**config.mk**
```make
export PLATFORM = asap7
export DESIGN_NAME = bms_contactor_seq_flat
export DESIGN_NICKNAME = d
export VERILOG_FILES = /design/src/rtl/bms_contactor_seq_if.sv /design/src/rtl/bms_contactor_seq.sv /design/src/flat_wrapper.sv
export SDC_FILE = /design/constraint.sdc
export NUM_CORES = 1
export LEC_CHECK = 0
export BUFFER_PORTS_ARGS = -buffer_cell BUFx4_ASAP7_75t_R
export CORE_MARGIN = 1
export CORE_UTILIZATION = 55
export CORNER = TC
export CTS_BUF_LIST = BUFx8_ASAP7_75t_R BUFx16f_ASAP7_75t_R
export DETAILED_ROUTE_END_ITERATION = 8
export PLACE_DENSITY_LB_ADDON = 0.25
export SLEW_MARGIN = 20
export SYNTH_ARGS = -nofsm -noshare
export SYNTH_HDL_FRONTEND = slang
export SYNTH_SLANG_ARGS = --single-unit
```
**constraint.sdc**
```tcl
# times in ps, capacitances in fF
create_clock -name clk -period 635 [get_ports clk]
set_input_delay 127 -clock clk [delete_from_list [all_inputs] [get_ports clk]]
set_output_delay 127 -clock clk [all_outputs]
set_load 0.5 [all_outputs]
```
**src/rtl/bms_contactor_seq_if.sv**
```systemverilog
// Contactor sequencer bus: protection state, host and plant inputs, relay commands and status.
interface bms_contactor_seq_if;
    logic [3:0] state_1hot;
    logic       close_req;
    logic       fault_clr;
    logic       vmatch;
    logic       aux_neg;
    logic       aux_pos;
    logic       neg_cmd;
    logic       pre_cmd;
    logic       pos_cmd;
    logic       ready;
    logic       busy;
    logic       seq_fault;
    logic [2:0] fault_code;
    logic [1:0] retry_cnt;

    modport master (
        output state_1hot, close_req, fault_clr, vmatch, aux_neg, aux_pos,
        input  neg_cmd, pre_cmd, pos_cmd, ready, busy, seq_fault, fault_code, retry_cnt
    );

    modport slave (
        input  state_1hot, close_req, fault_clr, vmatch, aux_neg, aux_pos,
        output neg_cmd, pre_cmd, pos_cmd, ready, busy, seq_fault, fault_code, retry_cnt
    );
endinterface

```
**src/rtl/bms_contactor_seq.sv**
```systemverilog
// Pack contactor sequencer: neg close, precharge, pos close, orderly/forced open, retry then lockout.
// Latency: one edge from qualifying input to new state and commands; no backpressure, all outputs registered.
module bms_contactor_seq #(
    parameter int PRECHG_MIN = 50,
    parameter int PRECHG_TMO = 200,
    parameter int FB_TMO     = 10,
    parameter int OPEN_DLY   = 4,
    parameter int WELD_CYC   = 3,
    parameter int RETRY_MAX  = 2
) (
    input  logic                 clk,
    input  logic                 rst_n,
    bms_contactor_seq_if.slave   bus
);
    localparam int CW = $clog2(PRECHG_TMO + 1);
    localparam int WW = $clog2(WELD_CYC + 1);
    localparam logic [CW-1:0] FB_LAST   = CW'(FB_TMO - 1);
    localparam logic [CW-1:0] PRE_READY = CW'(PRECHG_MIN - 1);
    localparam logic [CW-1:0] PRE_LAST  = CW'(PRECHG_TMO - 1);
    localparam logic [CW-1:0] OPEN_END  = CW'(OPEN_DLY);
    localparam logic [WW-1:0] WELD_LAST = WW'(WELD_CYC - 1);
    localparam logic [1:0]    RETRY_LIM = 2'(RETRY_MAX);

    localparam logic [2:0] FC_NONE = 3'd0, FC_NEG = 3'd1, FC_PRE = 3'd2,
                           FC_POS = 3'd3, FC_DROP = 3'd4, FC_WELD = 3'd5;

    typedef enum logic [2:0] {
        S_OPEN, S_CLOSE_NEG, S_PRECHG, S_CLOSE_POS, S_CLOSED, S_OPENING, S_LOCKOUT
    } state_t;

    state_t          state_q, state_d;
    logic [CW-1:0]   cnt_q, cnt_d;
    logic [WW-1:0]   weld_q, weld_d;
    logic [2:0]      fault_code_q, fault_code_d;
    logic [1:0]      retry_cnt_q, retry_cnt_d;
    logic            neg_q, pre_q, pos_q, ready_q, busy_q, seq_fault_q;
    logic            retry_inc;

    logic is_norm, is_warn, is_fault, shutdown, allow, aux_any, sequencing;
    assign is_norm    = (bus.state_1hot == 4'b0001);
    assign is_warn    = (bus.state_1hot == 4'b0010);
    assign is_fault   = (bus.state_1hot == 4'b0100);
    // Anything that is not a legal one-hot code is handled like SHUTDOWN.
    assign shutdown   = !(is_norm || is_warn || is_fault);
    assign allow      = is_norm || is_warn;
    assign aux_any    = bus.aux_neg || bus.aux_pos;
    assign sequencing = (state_q == S_CLOSE_NEG) || (state_q == S_PRECHG) || (state_q == S_CLOSE_POS);

    always_comb begin
        state_d      = state_q;
        fault_code_d = fault_code_q;
        retry_cnt_d  = retry_cnt_q;
        weld_d       = '0;
        retry_inc    = 1'b0;
        case (state_q)
            S_OPEN: begin
                if (aux_any) weld_d = (weld_q == WELD_LAST) ? weld_q : weld_q + 1'b1;
                if (aux_any && weld_q == WELD_LAST) begin
                    state_d      = S_LOCKOUT;
                    fault_code_d = FC_WELD;
                end else if (bus.close_req && allow && !aux_any) begin
                    state_d = S_CLOSE_NEG;
                end
            end
            S_CLOSE_NEG: begin
                if (bus.aux_neg) state_d = S_PRECHG;
                else if (cnt_q == FB_LAST) begin
                    state_d = S_OPENING; fault_code_d = FC_NEG; retry_inc = 1'b1;
                end
            end
            S_PRECHG: begin
                if (cnt_q >= PRE_READY && bus.vmatch) state_d = S_CLOSE_POS;
                else if (cnt_q == PRE_LAST) begin
                    state_d = S_OPENING; fault_code_d = FC_PRE; retry_inc = 1'b1;
                end
            end
            S_CLOSE_POS: begin
                if (bus.aux_pos) begin
                    state_d = S_CLOSED; fault_code_d = FC_NONE; retry_cnt_d = 2'd0;
                end else if (cnt_q == FB_LAST) begin
                    state_d = S_OPENING; fault_code_d = FC_POS; retry_inc = 1'b1;
                end
            end
            S_CLOSED: begin
                if (!bus.close_req) state_d = S_OPENING;
                else if (!bus.aux_neg || !bus.aux_pos) begin
                    state_d = S_OPENING; fault_code_d = FC_DROP;
                end
            end
            S_OPENING: begin
                if (cnt_q == OPEN_END)
                    state_d = (fault_code_q == FC_DROP || retry_cnt_q == RETRY_LIM) ? S_LOCKOUT : S_OPEN;
            end
            S_LOCKOUT: begin
                if (bus.fault_clr && is_norm) begin
                    state_d = S_OPEN; fault_code_d = FC_NONE; retry_cnt_d = 2'd0;
                end
            end
            default: state_d = S_OPEN;
        endcase

        if (retry_inc && retry_cnt_q != 2'd3) retry_cnt_d = retry_cnt_q + 2'd1;

        // Overrides undo any fault/retry bookkeeping the normal transition did.
        if (state_q != S_LOCKOUT) begin
            if (shutdown) begin
                state_d = S_OPEN; fault_code_d = fault_code_q; retry_cnt_d = retry_cnt_q;
            end else if ((is_fault && (sequencing || state_q == S_CLOSED)) ||
                         (!bus.close_req && sequencing)) begin
                state_d = S_OPENING; fault_code_d = fault_code_q; retry_cnt_d = retry_cnt_q;
            end
        end

        cnt_d = (state_d != state_q) ? '0 : ((cnt_q == '1) ? cnt_q : cnt_q + 1'b1);
    end

    always_ff @(posedge clk or negedge rst_n) begin
        if (!rst_n) begin
            state_q      <= S_OPEN;
            cnt_q        <= '0;
            weld_q       <= '0;
            fault_code_q <= FC_NONE;
            retry_cnt_q  <= 2'd0;
        end else begin
            state_q      <= state_d;
            cnt_q        <= cnt_d;
            weld_q       <= weld_d;
            fault_code_q <= fault_code_d;
            retry_cnt_q  <= retry_cnt_d;
        end
    end

    // Commands are decoded from the next state so they change on the same edge as the state.
    always_ff @(posedge clk or negedge rst_n) begin
        if (!rst_n) begin
            neg_q <= 1'b0; pre_q <= 1'b0; pos_q <= 1'b0;
            ready_q <= 1'b0; busy_q <= 1'b0; seq_fault_q <= 1'b0;
        end else begin
            neg_q       <= (state_d == S_CLOSE_NEG) || (state_d == S_PRECHG) || (state_d == S_CLOSE_POS) ||
                           (state_d == S_CLOSED) || (state_d == S_OPENING && cnt_d < OPEN_END);
            pre_q       <= (state_d == S_PRECHG) || (state_d == S_CLOSE_POS);
            pos_q       <= (state_d == S_CLOSE_POS) || (state_d == S_CLOSED);
            ready_q     <= (state_d == S_CLOSED);
            busy_q      <= (state_d == S_CLOSE_NEG) || (state_d == S_PRECHG) ||
                           (state_d == S_CLOSE_POS) || (state_d == S_OPENING);
            seq_fault_q <= (state_d == S_LOCKOUT);
        end
    end

    assign bus.neg_cmd    = neg_q;
    assign bus.pre_cmd    = pre_q;
    assign bus.pos_cmd    = pos_q;
    assign bus.ready      = ready_q;
    assign bus.busy       = busy_q;
    assign bus.seq_fault  = seq_fault_q;
    assign bus.fault_code = fault_code_q;
    assign bus.retry_cnt  = retry_cnt_q;
endmodule

```
**src/flat_wrapper.sv**
```systemverilog
// flat-port wrapper written by rule: the top's interface ports become plain ports
module bms_contactor_seq_flat 
#(
    parameter int PRECHG_MIN = 50,
    parameter int PRECHG_TMO = 200,
    parameter int FB_TMO     = 10,
    parameter int OPEN_DLY   = 4,
    parameter int WELD_CYC   = 3,
    parameter int RETRY_MAX  = 2
)
  (clk, rst_n, bus_state_1hot, bus_close_req, bus_fault_clr, bus_vmatch, bus_aux_neg, bus_aux_pos, bus_neg_cmd, bus_pre_cmd, bus_pos_cmd, bus_ready, bus_busy, bus_seq_fault, bus_fault_code, bus_retry_cnt);
  bms_contactor_seq_if bus_i ();
  input  logic clk;
  input  logic rst_n;
  input wire logic [$bits(bus_i.state_1hot)-1:0] bus_state_1hot;
  input wire logic [$bits(bus_i.close_req)-1:0] bus_close_req;
  input wire logic [$bits(bus_i.fault_clr)-1:0] bus_fault_clr;
  input wire logic [$bits(bus_i.vmatch)-1:0] bus_vmatch;
  input wire logic [$bits(bus_i.aux_neg)-1:0] bus_aux_neg;
  input wire logic [$bits(bus_i.aux_pos)-1:0] bus_aux_pos;
  output wire logic [$bits(bus_i.neg_cmd)-1:0] bus_neg_cmd;
  output wire logic [$bits(bus_i.pre_cmd)-1:0] bus_pre_cmd;
  output wire logic [$bits(bus_i.pos_cmd)-1:0] bus_pos_cmd;
  output wire logic [$bits(bus_i.ready)-1:0] bus_ready;
  output wire logic [$bits(bus_i.busy)-1:0] bus_busy;
  output wire logic [$bits(bus_i.seq_fault)-1:0] bus_seq_fault;
  output wire logic [$bits(bus_i.fault_code)-1:0] bus_fault_code;
  output wire logic [$bits(bus_i.retry_cnt)-1:0] bus_retry_cnt;
  assign bus_i.state_1hot = bus_state_1hot;
  assign bus_i.close_req = bus_close_req;
  assign bus_i.fault_clr = bus_fault_clr;
  assign bus_i.vmatch = bus_vmatch;
  assign bus_i.aux_neg = bus_aux_neg;
  assign bus_i.aux_pos = bus_aux_pos;
  assign bus_neg_cmd = bus_i.neg_cmd;
  assign bus_pre_cmd = bus_i.pre_cmd;
  assign bus_pos_cmd = bus_i.pos_cmd;
  assign bus_ready = bus_i.ready;
  assign bus_busy = bus_i.busy;
  assign bus_seq_fault = bus_i.seq_fault;
  assign bus_fault_code = bus_i.fault_code;
  assign bus_retry_cnt = bus_i.retry_cnt;
  bms_contactor_seq #(.PRECHG_MIN(PRECHG_MIN), .PRECHG_TMO(PRECHG_TMO), .FB_TMO(FB_TMO), .OPEN_DLY(OPEN_DLY), .WELD_CYC(WELD_CYC), .RETRY_MAX(RETRY_MAX)) u_core (.clk(clk), .rst_n(rst_n), .bus(bus_i));
endmodule
```
After elaboration in Yosys (flattened, before gate mapping)
Cells that the tools add are included.
{"block": "classes", "n_lt_le_gt_ge": 2, "eq_ne": 28, "add_sub_neg": 3, "n_reduce_logical": 31, "mux": 48}
{"cell": "3-bit two-way mux", "count": 28}
{"cell": "3-bit equality test (second input constant)", "count": 7}
{"cell": "3-bit one-hot mux with 7 select lines", "count": 1}
{"cell": "2-bit two-way mux", "count": 9}
{"cell": "3-bit one-hot mux with 6 select lines", "count": 1}
{"cell": "8-bit equality test (second input constant)", "count": 2}
{"cell": "1-bit logical OR", "count": 16}
{"cell": "8-bit two-way mux", "count": 2}
{"cell": "3-bit by 2-bit equality test with 1-bit output (second input constant)", "count": 4}
{"cell": "1-bit logical AND", "count": 9}
{"cell": "8-bit by 1-bit adder with 8-bit output (second input constant)", "count": 1}
{"cell": "8-bit by 3-bit equality test with 1-bit output (second input constant)", "count": 1}
{"cell": "8-bit by 4-bit equality test with 1-bit output (second input constant)", "count": 1}
{"cell": "8-bit by 6-bit greater-or-equal comparator with 1-bit output (second input constant)", "count": 1}
{"cell": "8-bit by 3-bit < comparator with 1-bit output (second input constant)", "count": 1}
{"cell": "3-bit by 1-bit equality test with 1-bit output (second input constant)", "count": 2}
{"cell": "3-bit != test (second input constant)", "count": 2}
{"cell": "1-bit two-way mux", "count": 5}
{"cell": "2-bit by 1-bit adder with 2-bit output (second input constant)", "count": 2}
{"cell": "2-bit equality test (second input constant)", "count": 2}
{"cell": "4-bit by 1-bit equality test with 1-bit output (second input constant)", "count": 1}
{"cell": "4-bit by 2-bit equality test with 1-bit output (second input constant)", "count": 1}
{"cell": "4-bit by 3-bit equality test with 1-bit output (second input constant)", "count": 1}
{"cell": "1-bit zero test", "count": 4}
{"cell": "other kinds (7)", "count": 8}
{"block": "totals", "out_inout_bits": 11, "regBits": 24, "elab_cells": 123}

Longest topological paths before layout
Gate-level depths: netlist (run 1).
{"block": "logic_depth", "depth_word": 15, "ltp_mapped": 10, "depth_no_buf": 8}

Least setup slack after synthesis (run 1)
No wires, ideal clock.
{"block": "synth_path", "kind": "input port to flip-flop", "startpoint": "in bus_state_1hot[2]", "endpoint": "reg u_core.cnt_q[1]", "path_slack_ps": 196.4, "arrival_time_ps": 418.9, "cell_stages": 9, "path_cell_list": "OR2x2 OR5x1 AO32x1 OR5x1 OA21x2 BUFx3 XNOR2x2 AND3x2 OA211x2"}
{"block": "synth_via", "elab_chain_cells": 12, "elab_cells_between_ends": 19}
{"item": "start: declaration", "line": "flat_wrapper.sv:15", "source": "input wire logic [$bits(bus_i.state_1hot)-1:0] bus_state_1hot;"}
{"item": "4-bit by 1-bit equality test with 1-bit output / 4-bit by 2-bit equality test with 1-bit output (equally long branches)", "line": "bms_contactor_seq.sv:40, bms_contactor_seq.sv:41"}
{"item": "1-bit logical OR", "line": "bms_contactor_seq.sv:44, bms_contactor_seq.sv:45"}
{"item": "1-bit logical AND (2 in a row)", "line": "bms_contactor_seq.sv:61", "source": "end else if (bus.close_req && allow && !aux_any) begin"}
{"item": "3-bit two-way mux", "line": "bms_contactor_seq.sv:61"}
{"item": "3-bit two-way mux", "line": "bms_contactor_seq.sv:58", "source": "if (aux_any && weld_q == WELD_LAST) begin"}
{"item": "3-bit one-hot mux with 7 select lines", "line": "bms_contactor_seq.sv:55", "source": "case (state_q)"}
{"item": "3-bit two-way mux", "line": "bms_contactor_seq.sv:108", "source": "end else if ((is_fault && (sequencing || state_q == S_CLOSED)) ||"}
{"item": "3-bit two-way mux", "line": "bms_contactor_seq.sv:106", "source": "if (shutdown) begin"}
{"item": "3-bit two-way mux *", "line": "bms_contactor_seq.sv:105", "source": "if (state_q != S_LOCKOUT) begin"}
{"item": "named net u_core.state_d[2]", "line": "bms_contactor_seq.sv:31", "source": "state_t state_q, state_d;"}
{"item": "3-bit != test *", "line": "bms_contactor_seq.sv:114", "source": "cnt_d = (state_d != state_q) ? '0 : ((cnt_q == '1) ? cnt_q : cnt_q + 1'b1);"}
{"item": "8-bit two-way mux *", "line": "bms_contactor_seq.sv:114"}
{"item": "end signal: assignment", "line": "bms_contactor_seq.sv:126", "source": "cnt_q <= cnt_d;"}
{"item": "end: declaration", "line": "bms_contactor_seq.sv:32", "source": "logic [CW-1:0] cnt_q, cnt_d;"}
Mark *: on every way through the listed nets, which the timed path passes. The rest lies on a longest branch.
A chain may end at the register's enable or synchronous reset.

Worst setup path after layout (run 1)
{"block": "layout_path", "startpoint": "reg u_core.state_q[1]", "endpoint": "reg u_core.cnt_q[1]"}
{"block": "layout_via", "elab_chain_cells": 11, "elab_cells_between_ends": 31}
{"item": "start: declaration", "line": "bms_contactor_seq.sv:31"}
{"item": "start signal: assignment", "line": "bms_contactor_seq.sv:125", "source": "state_q <= state_d;"}
{"item": "3-bit by 1-bit equality test with 1-bit output / 3-bit by 2-bit equality test with 1-bit output (equally long branches)", "line": "bms_contactor_seq.sv:47, bms_contactor_seq.sv:55"}
{"item": "1-bit logical OR (2 in a row)", "line": "bms_contactor_seq.sv:47", "source": "assign sequencing = (state_q == S_CLOSE_NEG) || (state_q == S_PRECHG) || (state_q == S_CLOSE_POS);"}
{"item": "1-bit logical OR", "line": "bms_contactor_seq.sv:108"}
{"item": "1-bit logical AND", "line": "bms_contactor_seq.sv:108"}
{"item": "1-bit logical OR", "line": "bms_contactor_seq.sv:108"}
{"item": "3-bit two-way mux", "line": "bms_contactor_seq.sv:108"}
{"item": "3-bit two-way mux", "line": "bms_contactor_seq.sv:106"}
{"item": "3-bit two-way mux", "line": "bms_contactor_seq.sv:105"}
{"item": "3-bit != test *", "line": "bms_contactor_seq.sv:114"}
{"item": "8-bit two-way mux *", "line": "bms_contactor_seq.sv:114"}
Mark *: on every way between the ends. The rest lies on a longest branch, timed or not.

==> flow_summary.rst, run 1 <==
.. list-table::
   :header-rows: 1

   * - Metric
     - Value
   * - Status
     - completed
   * - Area Growth Syn to Fin
     - 16.4%
   * - Residual overflow from global routing
     - 0
   * - TritonCTS Sinks
     - 24
   * - Minimum clock period
     - ~440 ps
   * - Worst IR Drop VDD
     - between 1.5 and 2 mV
   * - Maximum level of the CTS H-tree
     - 1
   * - Average instance area after synthesis
     - 0.128 um^2
   * - Max-slew headroom
     - between 60% and 70%
   * - Worst Hold Margin
     - about 56 ps
   * - Top cell type's share of synthesized area
     - 36.2%
   * - Post-synthesis cell count
     - 196
   * - Part of the Yosys area used for sequential elements
     - 36.2%
   * - Average routed wire per standard cell
     - approximately 1.6 um
   * - Via count
     - 1931
   * - Number of instances resized during post-cts repair
     - 0
   * - Num ports
     - 22
   * - Area used by sequential logic in the layout
     - 9.10 um^2
   * - Proportion of layout cells with a drive suffix above 1
     - between 20% and 30%
   * - Final count of hold timing violations
     - 0
   * - Kind of launch point of the worst setup path
     - register
   * - Die Footprint
     - about 77 um^2
   * - Max-capacitance violation count
     - 0
   * - Top FF cell, synth
     - DFFASRHQNx1_ASAP7_75t_R
   * - Hold buffer count at CTS
     - 0
   * - Clock-pin slew of the registers on the worst-case setup and hold paths
     - roughly 17 ps
   * - Number of buffers created by CTS
     - 3
   * - FF+latch count, synth
     - 24
   * - GRT Overall Usage
     - between 7 and 8%
   * - Clock Tree Buf Depth
     - 2
   * - Vias in the first global route
     - 1687
   * - Clock tree skew after final layout
     - 2.62 ps
   * - Area of the placeable core
     - roughly 43 um^2
   * - Wire length reported by the detailed router
     - approximately 440 um
   * - Remaining routing DRC violations
     - 0
   * - Syn Std Cell Area
     - 25.1 um^2
   * - Required @ worst endpoint
     - approximately 660 ps
   * - Multi-input logic area
     - around 14 um^2
   * - Detailed Route Iter0 Violations
     - 33
   * - First-pass GRT wire length
     - 747 um
   * - Residual antenna-violating net count after detailed routing
     - 0
   * - Hold Crit Class
     - register to register
   * - Final setup viols
     - 0
   * - Total negative setup slack
     - 0 ps
   * - Leakage power
     - between 0.02 and 0.025 uW
   * - Biggest fanout along the worst timing path
     - 11
   * - Crit Path Class
     - register to register
   * - Number of detailed-routing iterations run before antenna repair
     - 3
   * - Clock tree from TritonCTS
     - done
   * - Antenna Diode Count
     - 0
   * - Cell at the root of the clock tree
     - BUFx8_ASAP7_75t_R
   * - Slew at the pin closest to its max-slew limit
     - approximately 110 ps
   * - Synth warnings
     - 1
   * - Most common cell after layout, fill and taps aside
     - INVx1_ASAP7_75t_R
   * - Setup Fix Bufs, Post-CTS
     - 0
   * - Number of pins exceeding their max-slew limit in the final report
     - 0
   * - Last weighted congestion value of the routability-driven placer
     - between 0.5 and 0.6
   * - Post-detailed-placement half-perimeter wirelength
     - roughly 340 um
   * - Placement Rows
     - 24
   * - Core occupancy in the finished layout
     - between 60 and 70%
   * - Share of synthesized flip-flops with an asynchronous set or reset
     - 100%
   * - Layout filler cell count
     - around 250
   * - Die height
     - a little under 9 um
   * - Starting density of the core
     - between 50% and 60%
   * - Number of buffers inserted by port buffering
     - 21
   * - Power density of the placed cells
     - about 6000 nW/um^2
   * - Detail-routed via count per cell
     - roughly 7
   * - Layout Nets
     - 247
   * - M2 Track Usage GR
     - between 10% and 20%
   * - M3 routing resource usage after global routing
     - 14.3%
   * - Cell types with the largest area share after synthesis
     - DFFASRHQNx1_ASAP7_75t_R (36%), INVx1_ASAP7_75t_R (5.2%), AND2x2_ASAP7_75t_R (4.9%)
   * - Top library cells by usage in the layout, fill and taps aside
     - INVx1_ASAP7_75t_R (30), DFFASRHQNx1_ASAP7_75t_R (24), TIEHIx1_ASAP7_75t_R (24)
   * - Unrepaired setup endpoints after global routing
     - no
   * - Critical path endpoint category
     - register
   * - Final critical-path share of the clock period
     - a little over two thirds
   * - Number of library cell types mapped by synthesis
     - 32
   * - Clock latency at the later pin of the worst-skew pair
     - 46 ps
   * - M4 routing resource usage after global routing
     - 1.61%
   * - Largest net degree at the start of global routing
     - 25
   * - Achievable Freq
     - ~2.3 GHz
   * - Most crowded layer after global routing
     - M2
   * - Data arrival time of the critical path
     - around 470 ps
   * - Top cell type by total area after synthesis
     - DFFASRHQNx1_ASAP7_75t_R
   * - Die W
     - 8.76 um
## layout make-up
class,instances,area share (%)
clock buffer,3,1.80
clock inverter,1,0.249
inverter,30,4.49
multi-input combinational,132,46.6
sequential,24,31.1
tap,48,4.79
tie,24,3.59
timing repair buffer,21,7.33
## synthesized netlist by cell type, types with 3 or more instances
| cell type | number |
|---|---|
| AND2x2_ASAP7_75t_R | 14 |
| AND3x1_ASAP7_75t_R | 9 |
| AND4x1_ASAP7_75t_R | 6 |
| AND5x1_ASAP7_75t_R | 4 |
| AO21x1_ASAP7_75t_R | 10 |
| AO32x1_ASAP7_75t_R | 5 |
| AOI21x1_ASAP7_75t_R | 4 |
| BUFx2_ASAP7_75t_R | 3 |
| BUFx3_ASAP7_75t_R | 3 |
| DFFASRHQNx1_ASAP7_75t_R | 24 |
| INVx1_ASAP7_75t_R | 30 |
| NAND2x1_ASAP7_75t_R | 9 |
| NOR2x1_ASAP7_75t_R | 13 |
| OA211x2_ASAP7_75t_R | 5 |
| OA21x2_ASAP7_75t_R | 8 |
| OAI21x1_ASAP7_75t_R | 4 |
| OR2x2_ASAP7_75t_R | 7 |
| OR3x1_ASAP7_75t_R | 9 |
| OR4x1_ASAP7_75t_R | 3 |
| OR5x1_ASAP7_75t_R | 7 |
| XNOR2x2_ASAP7_75t_R | 5 |
## critical path: stages, from the launching register on
cell and delay, ps:
DFFASRHQNx1_ASAP7_75t_R 97, INVx1_ASAP7_75t_R 52, AND2x2_ASAP7_75t_R 41, AO32x1_ASAP7_75t_R 32, OR5x1_ASAP7_75t_R 64, NAND2x1_ASAP7_75t_R 32
XNOR2x2_ASAP7_75t_R 32, AND3x2_ASAP7_75t_R 40, OA211x2_ASAP7_75t_R 31
## per-stage QoR
step	total power (uW)	instances	worst slack [ps]	instance area (um^2)
after global routing	181	283	183	29.2
final	175	283	192	29.2
after CTS	174	283	196	29.2
after global placement	143	279	175	28.6
after floorplan	131	219	196	26.1
after detailed placement	143	279	172	28.6
## metal layers
layer	up-vias	share of wire [%]	wire [um]
M1	729	-	-
M2	1046	39	171
M3	141	48	211
M4	15	10	44
M5	0	2.9	13
M6	0	0	0
M7	-	0	0
## cell families (layout without fill, tap and decap cells)
logic type      Yosys count  in the layout  synth area share [%]
flops                    24             24                  36.2
simple gates             85             85                  32.3
other cells               1             24                 0.174
xor+xnor                  8              8                  5.17
compound gates           39             39                  16.8
buf+inv                  39             55                  9.34
## final timing paths
| kind | slack [ps] | from | cells after the start | end |
|---|---|---|---|---|
| worst max-delay path | 192 | u_core.state_q[1] | 8 | u_core.cnt_q[1] |
| worst min-delay path | 56 | u_core.bus.fault_code[2] | 1 | u_core.bus.fault_code[2] |
| worst max register to register | 192 | u_core.state_q[1] | 8 | u_core.cnt_q[1] |
| worst min register to register | 56 | u_core.bus.fault_code[2] | 1 | u_core.bus.fault_code[2] |
| max in group asynchronous | 529 | rst_n | 1 | u_core.weld_q[1] |
| min in group asynchronous | 87 | rst_n | 1 | u_core.bus.pre_cmd |
## power breakdown
group / switching, uW / internal (uW)
Clock: 14.7 / 16.8
Combinational: 33.0 / 44.7
Sequential: 15.3 / 50.4
Total: 63.0 / 112
## flip-flops by register name, indices dropped and copies added, names as in the netlist
signal / count
u_core.bus.busy: 1
u_core.bus.neg_cmd: 1
u_core.bus.retry_cnt: 2
u_core.bus.pre_cmd: 1
u_core.weld_q: 2
u_core.bus.seq_fault: 1
u_core.state_q: 3
u_core.bus.ready: 1
u_core.bus.fault_code: 3
u_core.cnt_q: 8
u_core.bus.pos_cmd: 1
Power figures use the tool's default switching activity.
==> run 2, diff against run 1 <==
--- a/config.mk
+++ b/config.mk
@@ -5,9 +5,10 @@
 export SDC_FILE = /design/constraint.sdc
 export NUM_CORES = 1
 export LEC_CHECK = 0
+export ABC_AREA = 1
 export BUFFER_PORTS_ARGS = -buffer_cell BUFx4_ASAP7_75t_R
 export CORE_MARGIN = 1
-export CORE_UTILIZATION = 55
+export CORE_UTILIZATION = 54
 export CORNER = TC
 export CTS_BUF_LIST = BUFx8_ASAP7_75t_R BUFx16f_ASAP7_75t_R
 export DETAILED_ROUTE_END_ITERATION = 8
==> constraint.sdc (replaced) <==
# times in ps, capacitances in fF
create_clock -name clk -period 380 [get_ports clk]
set_input_delay 76 -clock clk [delete_from_list [all_inputs] [get_ports clk]]
set_output_delay 76 -clock clk [all_outputs]
set_load 0.5 [all_outputs]
==> run 2 against run 1 <==
Global-route usage fell by 0.17 points. Clock skew fell by 0.070 ps. Non-clock buffer count up 8. Worst hold slack worse by 21 ps. Worst setup slack lost 180 ps. Clock power grew 70%. Maximum frequency increased by 22%. Core utilization down 0.93 points. Combinational power is 130% higher. Final cell count increased by 18%. Highest routed layer unchanged.
==> flow_summary.rst, run 2 <==
.. list-table::
   :header-rows: 1

   * - Metric
     - Value
   * - Multi-input logic area
     - 16.6 um^2 (was 13.6 um^2)
   * - End of the worst register-to-register path
     - u_core.cnt_q[7] (was u_core.cnt_q[1])
   * - Setup slack of the critical path after layout
     - 15.9 ps (was 192 ps)
   * - Unrepaired setup endpoints after global routing
     - no (unchanged)
   * - Commonest cells in the netlist
     - INVx1_ASAP7_75t_R (38), NAND2x1_ASAP7_75t_R (33), DFFASRHQNx1_ASAP7_75t_R (24), NOR2x1_ASAP7_75t_R (24), AND2x2_ASAP7_75t_R (17) (was INVx1_ASAP7_75t_R (30), DFFASRHQNx1_ASAP7_75t_R (24), AND2x2_ASAP7_75t_R (14))
   * - First-pass GRT wire length
     - 792 um (was 747 um)
   * - Residual antenna-violating net count after detailed routing
     - 0 (unchanged)
   * - Achievable Freq
     - 2.75 GHz (was 2.26 GHz)
   * - Post-detailed-placement half-perimeter wirelength
     - 399 um (was 339 um)
   * - Crit path max-delay cell type
     - DFFASRHQNx1_ASAP7_75t_R (unchanged)
   * - Hold Crit Class
     - input port to asynchronous set/reset pin (was register to register)
   * - Top library cells by usage in the layout, fill and taps aside
     - INVx1_ASAP7_75t_R (38), NAND2x1_ASAP7_75t_R (33), NOR2x1_ASAP7_75t_R (24), DFFASRHQNx1_ASAP7_75t_R (24), TIEHIx1_ASAP7_75t_R (24) (was INVx1_ASAP7_75t_R (30), DFFASRHQNx1_ASAP7_75t_R (24), TIEHIx1_ASAP7_75t_R (24))
   * - FF+latch count, synth
     - 24 (unchanged)
   * - Final critical-path share of the clock period
     - 95.8% (was 69.7%)
   * - Worst path cell trace
     - NAND2x2, NOR2x1, NAND2x1, NAND3x1, NAND3x1, OAI21x1, XOR2x2, NAND2x1, NOR2x2, BUFx3, AND2x2 (was INVx1, AND2x2, AO32x1, OR5x1, NAND2x1, XNOR2x2, AND3x2, OA211x2)
   * - Register-to-Register Setup Slack
     - 16 ps (was 192 ps)
   * - Residual overflow from global routing
     - 0 (unchanged)
   * - Total power
     - 331 uW (was 175 uW)
   * - Starting density of the core
     - 56.3% (was 57.9%)
   * - Largest net degree at the start of global routing
     - 25 (unchanged)
   * - Biggest fanout along the worst timing path
     - 8 (was 11)
   * - Max-capacitance violation count
     - 0 (unchanged)
   * - Total negative setup slack
     - 0 ps (unchanged)
   * - Placement Rows
     - 26 (was 24)
   * - Die height
     - 9.28 um (was 8.76 um)
   * - Remaining routing DRC violations
     - 0 (unchanged)
   * - Critical path endpoint category
     - register (unchanged)
   * - Area used by sequential logic in the layout
     - 9.10 um^2 (unchanged)
   * - Wire length reported by the detailed router
     - 477 um (was 441 um)
   * - Maximum level of the CTS H-tree
     - 1 (unchanged)
   * - Antenna Diode Count
     - 0 (unchanged)
   * - Syn Std Cell Area
     - 28.6 um^2 (was 25.1 um^2)
   * - Worst Hold Margin
     - 35.6 ps (was 56.4 ps)
   * - Cell at the root of the clock tree
     - BUFx8_ASAP7_75t_R (unchanged)
   * - Startpoint of the most critical setup path
     - u_core.cnt_q[6] (was u_core.state_q[1])
   * - Final setup viols
     - 0 (unchanged)
   * - Via count
     - 1927 (was 1931)
   * - Clock latency at the later pin of the worst-skew pair
     - 47 ps (was 46 ps)
   * - Crit Path Class
     - register to register (unchanged)
   * - CP max stage delay
     - 85 ps (was 97 ps)
   * - Number of detailed-routing iterations run before antenna repair
     - 4 (was 3)
   * - Critical path capture point
     - u_core.cnt_q[7] (was u_core.cnt_q[1])
   * - Data arrival time of the critical path
     - 394 ps (was 472 ps)
   * - Worst IR Drop VDD
     - 2.11 mV (was 1.66 mV)
   * - Average routed wire per standard cell
     - 1.43 um (was 1.56 um)
   * - Number of instances resized during post-cts repair
     - 0 (unchanged)
   * - Power density of the placed cells
     - 9810 nW/um^2 (was 5980 nW/um^2)
   * - Num ports
     - 22 (unchanged)
   * - Post-synthesis cell count
     - 231 (was 196)
   * - Register with the most flip-flops
     - u_core.cnt_q (unchanged)
   * - Vias in the first global route
     - 1834 (was 1687)
   * - Number of pins exceeding their max-slew limit in the final report
     - 0 (unchanged)
   * - Most common cell after layout, fill and taps aside
     - INVx1_ASAP7_75t_R (unchanged)
   * - Layout Nets
     - 294 (was 247)
   * - Status
     - completed (unchanged)
   * - Clock tree skew after final layout
     - 2.55 ps (was 2.62 ps)
   * - Leakage power
     - 0.0288 uW (was 0.0239 uW)
   * - Kind of cell adding the most delay to the critical path
     - simple AND/OR/NAND/NOR gates (unchanged)
   * - Clock Tree Buf Depth
     - 2 (unchanged)
   * - Part of the Yosys area used for sequential elements
     - 31.8% (was 36.2%)
   * - Area of the placeable core
     - 50.8 um^2 (was 43.4 um^2)
   * - Kind of launch point of the worst setup path
     - register (unchanged)
   * - Detailed Route Iter0 Violations
     - 63 (was 33)
   * - Clock tree from TritonCTS
     - done (unchanged)
   * - Clock-pin slew of the registers on the worst-case setup and hold paths
     - 19 ps (was 17 ps)
   * - R2r startpoint
     - u_core.cnt_q[6] (was u_core.state_q[1])
   * - Top FF cell, synth
     - DFFASRHQNx1_ASAP7_75t_R (unchanged)
   * - Layout filler cell count
     - 308 (was 245)
   * - Top cell type's share of synthesized area
     - 31.8% (was 36.2%)
   * - Number of buffers created by CTS
     - 3 (unchanged)
   * - Synth warnings
     - 1 (unchanged)
   * - Die W
     - 9.28 um (was 8.76 um)
   * - Max-slew headroom
     - 79.4% (was 65.0%)
   * - Area Growth Syn to Fin
     - 18.0% (was 16.4%)
   * - Proportion of layout cells with a drive suffix above 1
     - 29.1% (was 28.9%)
   * - Cell types with the largest area share after synthesis
     - DFFASRHQNx1_ASAP7_75t_R (32%), NAND2x1_ASAP7_75t_R (10%), NOR2x1_ASAP7_75t_R (7.3%) (was DFFASRHQNx1_ASAP7_75t_R (36%), INVx1_ASAP7_75t_R (5.2%), AND2x2_ASAP7_75t_R (4.9%))
   * - Setup slack after placement
     - 17.4 ps (was 172 ps)
   * - Share of synthesized flip-flops with an asynchronous set or reset
     - 100% (unchanged)
   * - Crit path buffers/inverters
     - 1 (unchanged)
   * - Count of cells along the worst register-to-register path
     - 11 (was 8)
   * - Average instance area after synthesis
     - 0.124 um^2 (was 0.128 um^2)
   * - Die Footprint
     - 86.1 um^2 (was 76.7 um^2)
   * - Last weighted congestion value of the routability-driven placer
     - 0.543 (was 0.525)
   * - TritonCTS Sinks
     - 24 (unchanged)
   * - Final count of hold timing violations
     - 0 (unchanged)
   * - Required @ worst endpoint
     - 410 ps (was 665 ps)
   * - Detail-routed via count per cell
     - 5.77 (was 6.82)
   * - Minimum clock period
     - 364 ps (was 443 ps)
   * - Cell with the most instances after synthesis
     - INVx1_ASAP7_75t_R (unchanged)
   * - Number of buffers inserted by port buffering
     - 21 (unchanged)
   * - Number of library cell types mapped by synthesis
     - 32 (unchanged)
   * - Number of flip-flops in the largest register
     - 8 (unchanged)
   * - Setup Fix Bufs, Post-CTS
     - 0 (unchanged)
   * - Slew at the pin closest to its max-slew limit
     - 66.1 ps (was 112 ps)
   * - Hold buffer count at CTS
     - 0 (unchanged)
   * - Top cell type by total area after synthesis
     - DFFASRHQNx1_ASAP7_75t_R (unchanged)
   * - GRT Overall Usage
     - 7.15% (was 7.33%)
   * - Stages on the worst setup path
     - 11 (was 8)
[run 2: cell count changes after synthesis, sizes merged, moves of 7 or more]
cell   before  now
AOI21       4   11
INV        30   42
NAND2       9   35
NAND3       0    7
NOR2       13   29
OAI21       4   15
OR3         9    2
OR5         7    0
[run 2: kinds of logic after synthesis]
| kind of cell | count (synthesis) | share of synthesized area (%) |
|---|---|---|
| other | 1 | 0.153 |
| XOR/XNOR | 7 | 3.98 |
| buffers and inverters | 47 | 10.1 |
| AO/OA/AOI/OAI | 48 | 18.5 |
| AND/OR/NAND/NOR | 104 | 35.5 |
| flip-flops | 24 | 31.8 |
[run 2: through the flow]
step	area (um^2)	util, %	std cells
global route	33.8	66.4	334
floorplan	29.6	-	254
finish	33.8	66.4	334
detailed placement	33.2	65.3	330
global placement	33.2	65.3	330
CTS	33.8	66.4	334
[run 2: routing by layer]
| metal | share of wire, % | wire length [um] | up-vias | GRT usage, % |
|---|---|---|---|---|
| M4 | 5.5 | 26 | 15 | 1.79 |
| M6 | 0 | 0 | 0 | 0 |
| M3 | 54 | 257 | 78 | 15.9 |
| M1 | - | - | 795 | - |
| M7 | 0 | 0 | - | 0 |
| M2 | 38 | 181 | 1039 | 14.6 |
| M5 | 2.5 | 12 | 0 | 2.17 |
[run 2: final cells by class]
class                   instances  area share [%]
tie cells                      24            3.11
inverters                      42            5.96
clock inverters                 1           0.216
flip-flops and latches         24            27.0
multi-input cells             159            49.1
well taps                      52            4.49
repair buffers                 29            8.60
clock buffers                   3            1.56
[run 2: worst min path at each step]
stage                                    endpoint  slack (ps)
final                             u_core.cnt_q[6]          36
after detailed placement  u_core.bus.retry_cnt[0]          68
after global routing              u_core.cnt_q[7]          36
after global placement    u_core.bus.retry_cnt[0]          66
after floorplan                   u_core.bus.busy          55
after CTS                         u_core.cnt_q[7]          37
[run 2: power by group]
part           total [uW]  switching (uW)  leakage [uW]  internal (uW)
registers             101            15.8       0.00380           84.9
clock network        53.5            25.4      0.000793           28.1
logic                 177            94.2        0.0242           82.8
total                 331             135        0.0288            196
==> run 3, diff against run 2 <==
--- a/config.mk
+++ b/config.mk
@@ -7,10 +7,10 @@
 export LEC_CHECK = 0
 export ABC_AREA = 1
 export BUFFER_PORTS_ARGS = -buffer_cell BUFx4_ASAP7_75t_R
+export CORE_ASPECT_RATIO = 1.4
 export CORE_MARGIN = 1
 export CORE_UTILIZATION = 54
 export CORNER = TC
-export CTS_BUF_LIST = BUFx8_ASAP7_75t_R BUFx16f_ASAP7_75t_R
 export DETAILED_ROUTE_END_ITERATION = 8
 export PLACE_DENSITY_LB_ADDON = 0.25
 export SLEW_MARGIN = 20
==> run 3 against run 2 <==
Sequential share of layout area decreased by 0.10 points. Critical path depth increased by 3. Clock power decreased by 38%. Worst hold slack got worse by 10 ps. Core utilization decreased by 0.10 points. Cell area increased by 0.39%. Maximum frequency about the same. Sequential cell count unchanged. Largest power group unchanged. Non-clock buffer count increased by 1.
==> flow_summary.rst, run 3 (same netlist as run 2, synthesis figures left out) <==
.. list-table::
   :header-rows: 1

   * - Metric
     - Value
   * - Die W
     - 8.15 um (was 9.28 um)
   * - Post-layout instance area
     - 33.9 um^2 (was 33.8 um^2)
   * - Required @ worst endpoint
     - 415 ps (was 410 ps)
   * - Clock tree from TritonCTS
     - done (unchanged)
   * - Number of buffers inserted by port buffering
     - 21 (unchanged)
   * - Hold Crit Class
     - input port to asynchronous set/reset pin (unchanged)
   * - M3 layer wire length in the routed design
     - 281 um (was 257 um)
   * - Max-capacitance violation count
     - 0 (unchanged)
   * - Via count
     - 1900 (was 1927)
   * - Leakage power
     - 0.0287 uW (was 0.0288 uW)
   * - Final count of hold timing violations
     - 0 (unchanged)
   * - Power density of the placed cells
     - 9160 nW/um^2 (was 9810 nW/um^2)
   * - Kind of launch point of the worst setup path
     - register (unchanged)
   * - Die Footprint
     - 86.5 um^2 (was 86.1 um^2)
   * - First-pass GRT wire length
     - 808 um (was 792 um)
   * - Status
     - completed (unchanged)
   * - Post-detailed-placement half-perimeter wirelength
     - 408 um (was 399 um)
   * - Crit Path Class
     - register to register (unchanged)
   * - Register with the most flip-flops
     - u_core.cnt_q (unchanged)
   * - Post-placement cell area
     - 33.5 um^2 (was 33.2 um^2)
   * - Number of buffers created by CTS
     - 3 (unchanged)
   * - Total negative setup slack
     - 0 ps (unchanged)
   * - GRT Overall Usage
     - 7.31% (was 7.15%)
   * - Maximum level of the CTS H-tree
     - 1 (unchanged)
   * - Worst Hold Margin
     - 25.4 ps (was 35.6 ps)
   * - R2r startpoint
     - u_core.state_q[1] (was u_core.cnt_q[6])
   * - Average routed wire per standard cell
     - 1.37 um (was 1.43 um)
   * - Area of the placeable core
     - 51.1 um^2 (was 50.8 um^2)
   * - Minimum clock period
     - 364 ps (about the same)
   * - Vias in the first global route
     - 1862 (was 1834)
   * - Detail-routed via count per cell
     - 5.51 (was 5.77)
   * - Residual overflow from global routing
     - 0 (unchanged)
   * - Worst IR Drop VDD
     - 1.85 mV (was 2.11 mV)
   * - Layout Nets
     - 295 (was 294)
   * - End of the worst register-to-register path
     - u_core.cnt_q[1] (was u_core.cnt_q[7])
   * - Most common cell after layout, fill and taps aside
     - INVx1_ASAP7_75t_R (unchanged)
   * - Top library cells by usage in the layout, fill and taps aside
     - INVx1_ASAP7_75t_R (38), NAND2x1_ASAP7_75t_R (33), NOR2x1_ASAP7_75t_R (24), DFFASRHQNx1_ASAP7_75t_R (24), TIEHIx1_ASAP7_75t_R (24) (unchanged)
   * - Number of detailed-routing iterations run before antenna repair
     - 2 (was 4)
   * - Core occupancy in the finished layout
     - 66.3% (was 66.4%)
   * - Max-slew headroom
     - 81.4% (was 79.4%)
   * - Data arrival time of the critical path
     - 399 ps (was 394 ps)
   * - Remaining routing DRC violations
     - 0 (unchanged)
   * - Startpoint of the most critical setup path
     - u_core.state_q[1] (was u_core.cnt_q[6])
   * - Clock latency at the later pin of the worst-skew pair
     - 51 ps (was 47 ps)
   * - Worst path cell trace
     - BUFx6f, INVx8, NAND2x2, NOR2x2, INVx1, AOI21x1, NOR2x1, NAND2x1, OAI21x1, XOR2x2, NAND2x1, NOR2x2, BUFx3, AND3x1 (was NAND2x2, NOR2x1, NAND2x1, NAND3x1, NAND3x1, OAI21x1, XOR2x2, NAND2x1, NOR2x2, BUFx3, AND2x2)
   * - Wire length reported by the detailed router
     - 472 um (was 477 um)
   * - Clock tree skew after final layout
     - 4.96 ps (was 2.55 ps)
   * - Slew at the pin closest to its max-slew limit
     - 59.4 ps (was 66.1 ps)
   * - Number of pins exceeding their max-slew limit in the final report
     - 0 (unchanged)
   * - Critical path endpoint category
     - register (unchanged)
   * - Area Growth Syn to Fin
     - 18.5% (was 18.0%)
   * - Setup Fix Bufs, Post-CTS
     - 0 (unchanged)
   * - Clock Tree Buf Depth
     - 2 (unchanged)
   * - Cell at the root of the clock tree
     - BUFx2_ASAP7_75t_R (was BUFx8_ASAP7_75t_R)
   * - Antenna Diode Count
     - 0 (unchanged)
   * - Register-to-Register Setup Slack
     - 16 ps (about the same)
   * - Starting density of the core
     - 56.0% (was 56.3%)
   * - Placement Rows
     - 31 (was 26)
   * - Hold buffer count at CTS
     - 0 (unchanged)
   * - Biggest fanout along the worst timing path
     - 6 (was 8)
   * - Detailed Route Iter0 Violations
     - 27 (was 63)
   * - Final cell count without fillers
     - 345 (was 334)
   * - Count of cells along the worst register-to-register path
     - 14 (was 11)
   * - Final setup viols
     - 0 (unchanged)
   * - TritonCTS Sinks
     - 24 (unchanged)
   * - Clock-pin slew of the registers on the worst-case setup and hold paths
     - 43 ps (was 19 ps)
   * - Die height
     - 10.6 um (was 9.28 um)
   * - Number of flip-flops in the largest register
     - 8 (unchanged)
   * - Proportion of layout cells with a drive suffix above 1
     - 29.3% (was 29.1%)
   * - Achievable Freq
     - 2.75 GHz (about the same)
   * - CP max stage delay
     - 68 ps (was 85 ps)
   * - Last weighted congestion value of the routability-driven placer
     - 0.514 (was 0.543)
   * - Residual antenna-violating net count after detailed routing
     - 0 (unchanged)
   * - Inst Count DP
     - 341 (was 330)
   * - Largest net degree at the start of global routing
     - 25 (unchanged)
   * - Length of routed wiring on M2
     - 159 um (was 181 um)
   * - Critical path capture point
     - u_core.cnt_q[1] (was u_core.cnt_q[7])
   * - Total M4 wirelength after detailed routing
     - 17 um (was 26 um)
   * - Num ports
     - 22 (unchanged)
   * - Crit path max-delay cell type
     - DFFASRHQNx1_ASAP7_75t_R (unchanged)
   * - Unrepaired setup endpoints after global routing
     - no (unchanged)
   * - Final critical-path share of the clock period
     - 95.9% (was 95.8%)
   * - Number of instances resized during post-cts repair
     - 0 (unchanged)
run 3: cell types whose count changed in the layout (fill, tap and decap cells not counted), sizes merged:
cell	change
BUF	+1
run 3: metrics by stage:
| stage | power (uW) | worst slack (ps) |
|---|---|---|
| after floorplan | 252 | 23.0 |
| after global placement | 278 | 16.6 |
| after detailed placement | 279 | 16.6 |
| after CTS | 312 | 12.5 |
| after global routing | 323 | 1.83 |
| final | 311 | 15.7 |
run 3: layout make-up:
cell class / instances / area [um^2]
Clock buffer: 3 / 0.219
Clock inverter: 1 / 0.0729
Fill cell: 294 / 17.2
Inverter: 42 / 2.01
Multi-Input combinational cell: 159 / 16.6
Sequential cell: 24 / 9.10
Tap cell: 62 / 1.81
Tie cell: 24 / 1.05
Timing Repair Buffer: 30 / 3.05
run 3: where the power goes:
group          total, uW  switching, uW  leakage (uW)  internal, uW
clock network       33.1           23.8      0.000281          9.36
logic                178           94.6        0.0247          83.2
registers           99.6           15.4       0.00380          84.2
run 3: worst max-delay path, delay by kind of cell (launching register included):
family	cells	cell delay [ps]
compound gates	2	33
simple gates	7	122
flops	1	68
xor+xnor	1	37
buf+inv	4	85
run 3: how the worst min path moves through the flow:
stage                                        from                      end  slack [ps]  depth (start not counted)
after detailed placement  u_core.bus.retry_cnt[0]  u_core.bus.retry_cnt[0]          68                          1
after floorplan                             rst_n          u_core.bus.busy          55                          0
after global routing                        rst_n          u_core.cnt_q[0]          24                          1
after CTS                                   rst_n          u_core.cnt_q[3]          26                          1
after global placement    u_core.bus.retry_cnt[0]  u_core.bus.retry_cnt[0]          67                          1
final                                       rst_n          u_core.cnt_q[0]          25                          1
run 3: per-layer routing:
layer / share of wire, % / GRT usage [%]
M4: 3.6 / 1.34
M2: 34 / 13.4
M5: 3.0 / 2.15
M6: 0 / 0
M7: 0 / 0
M3: 60 / 18.1
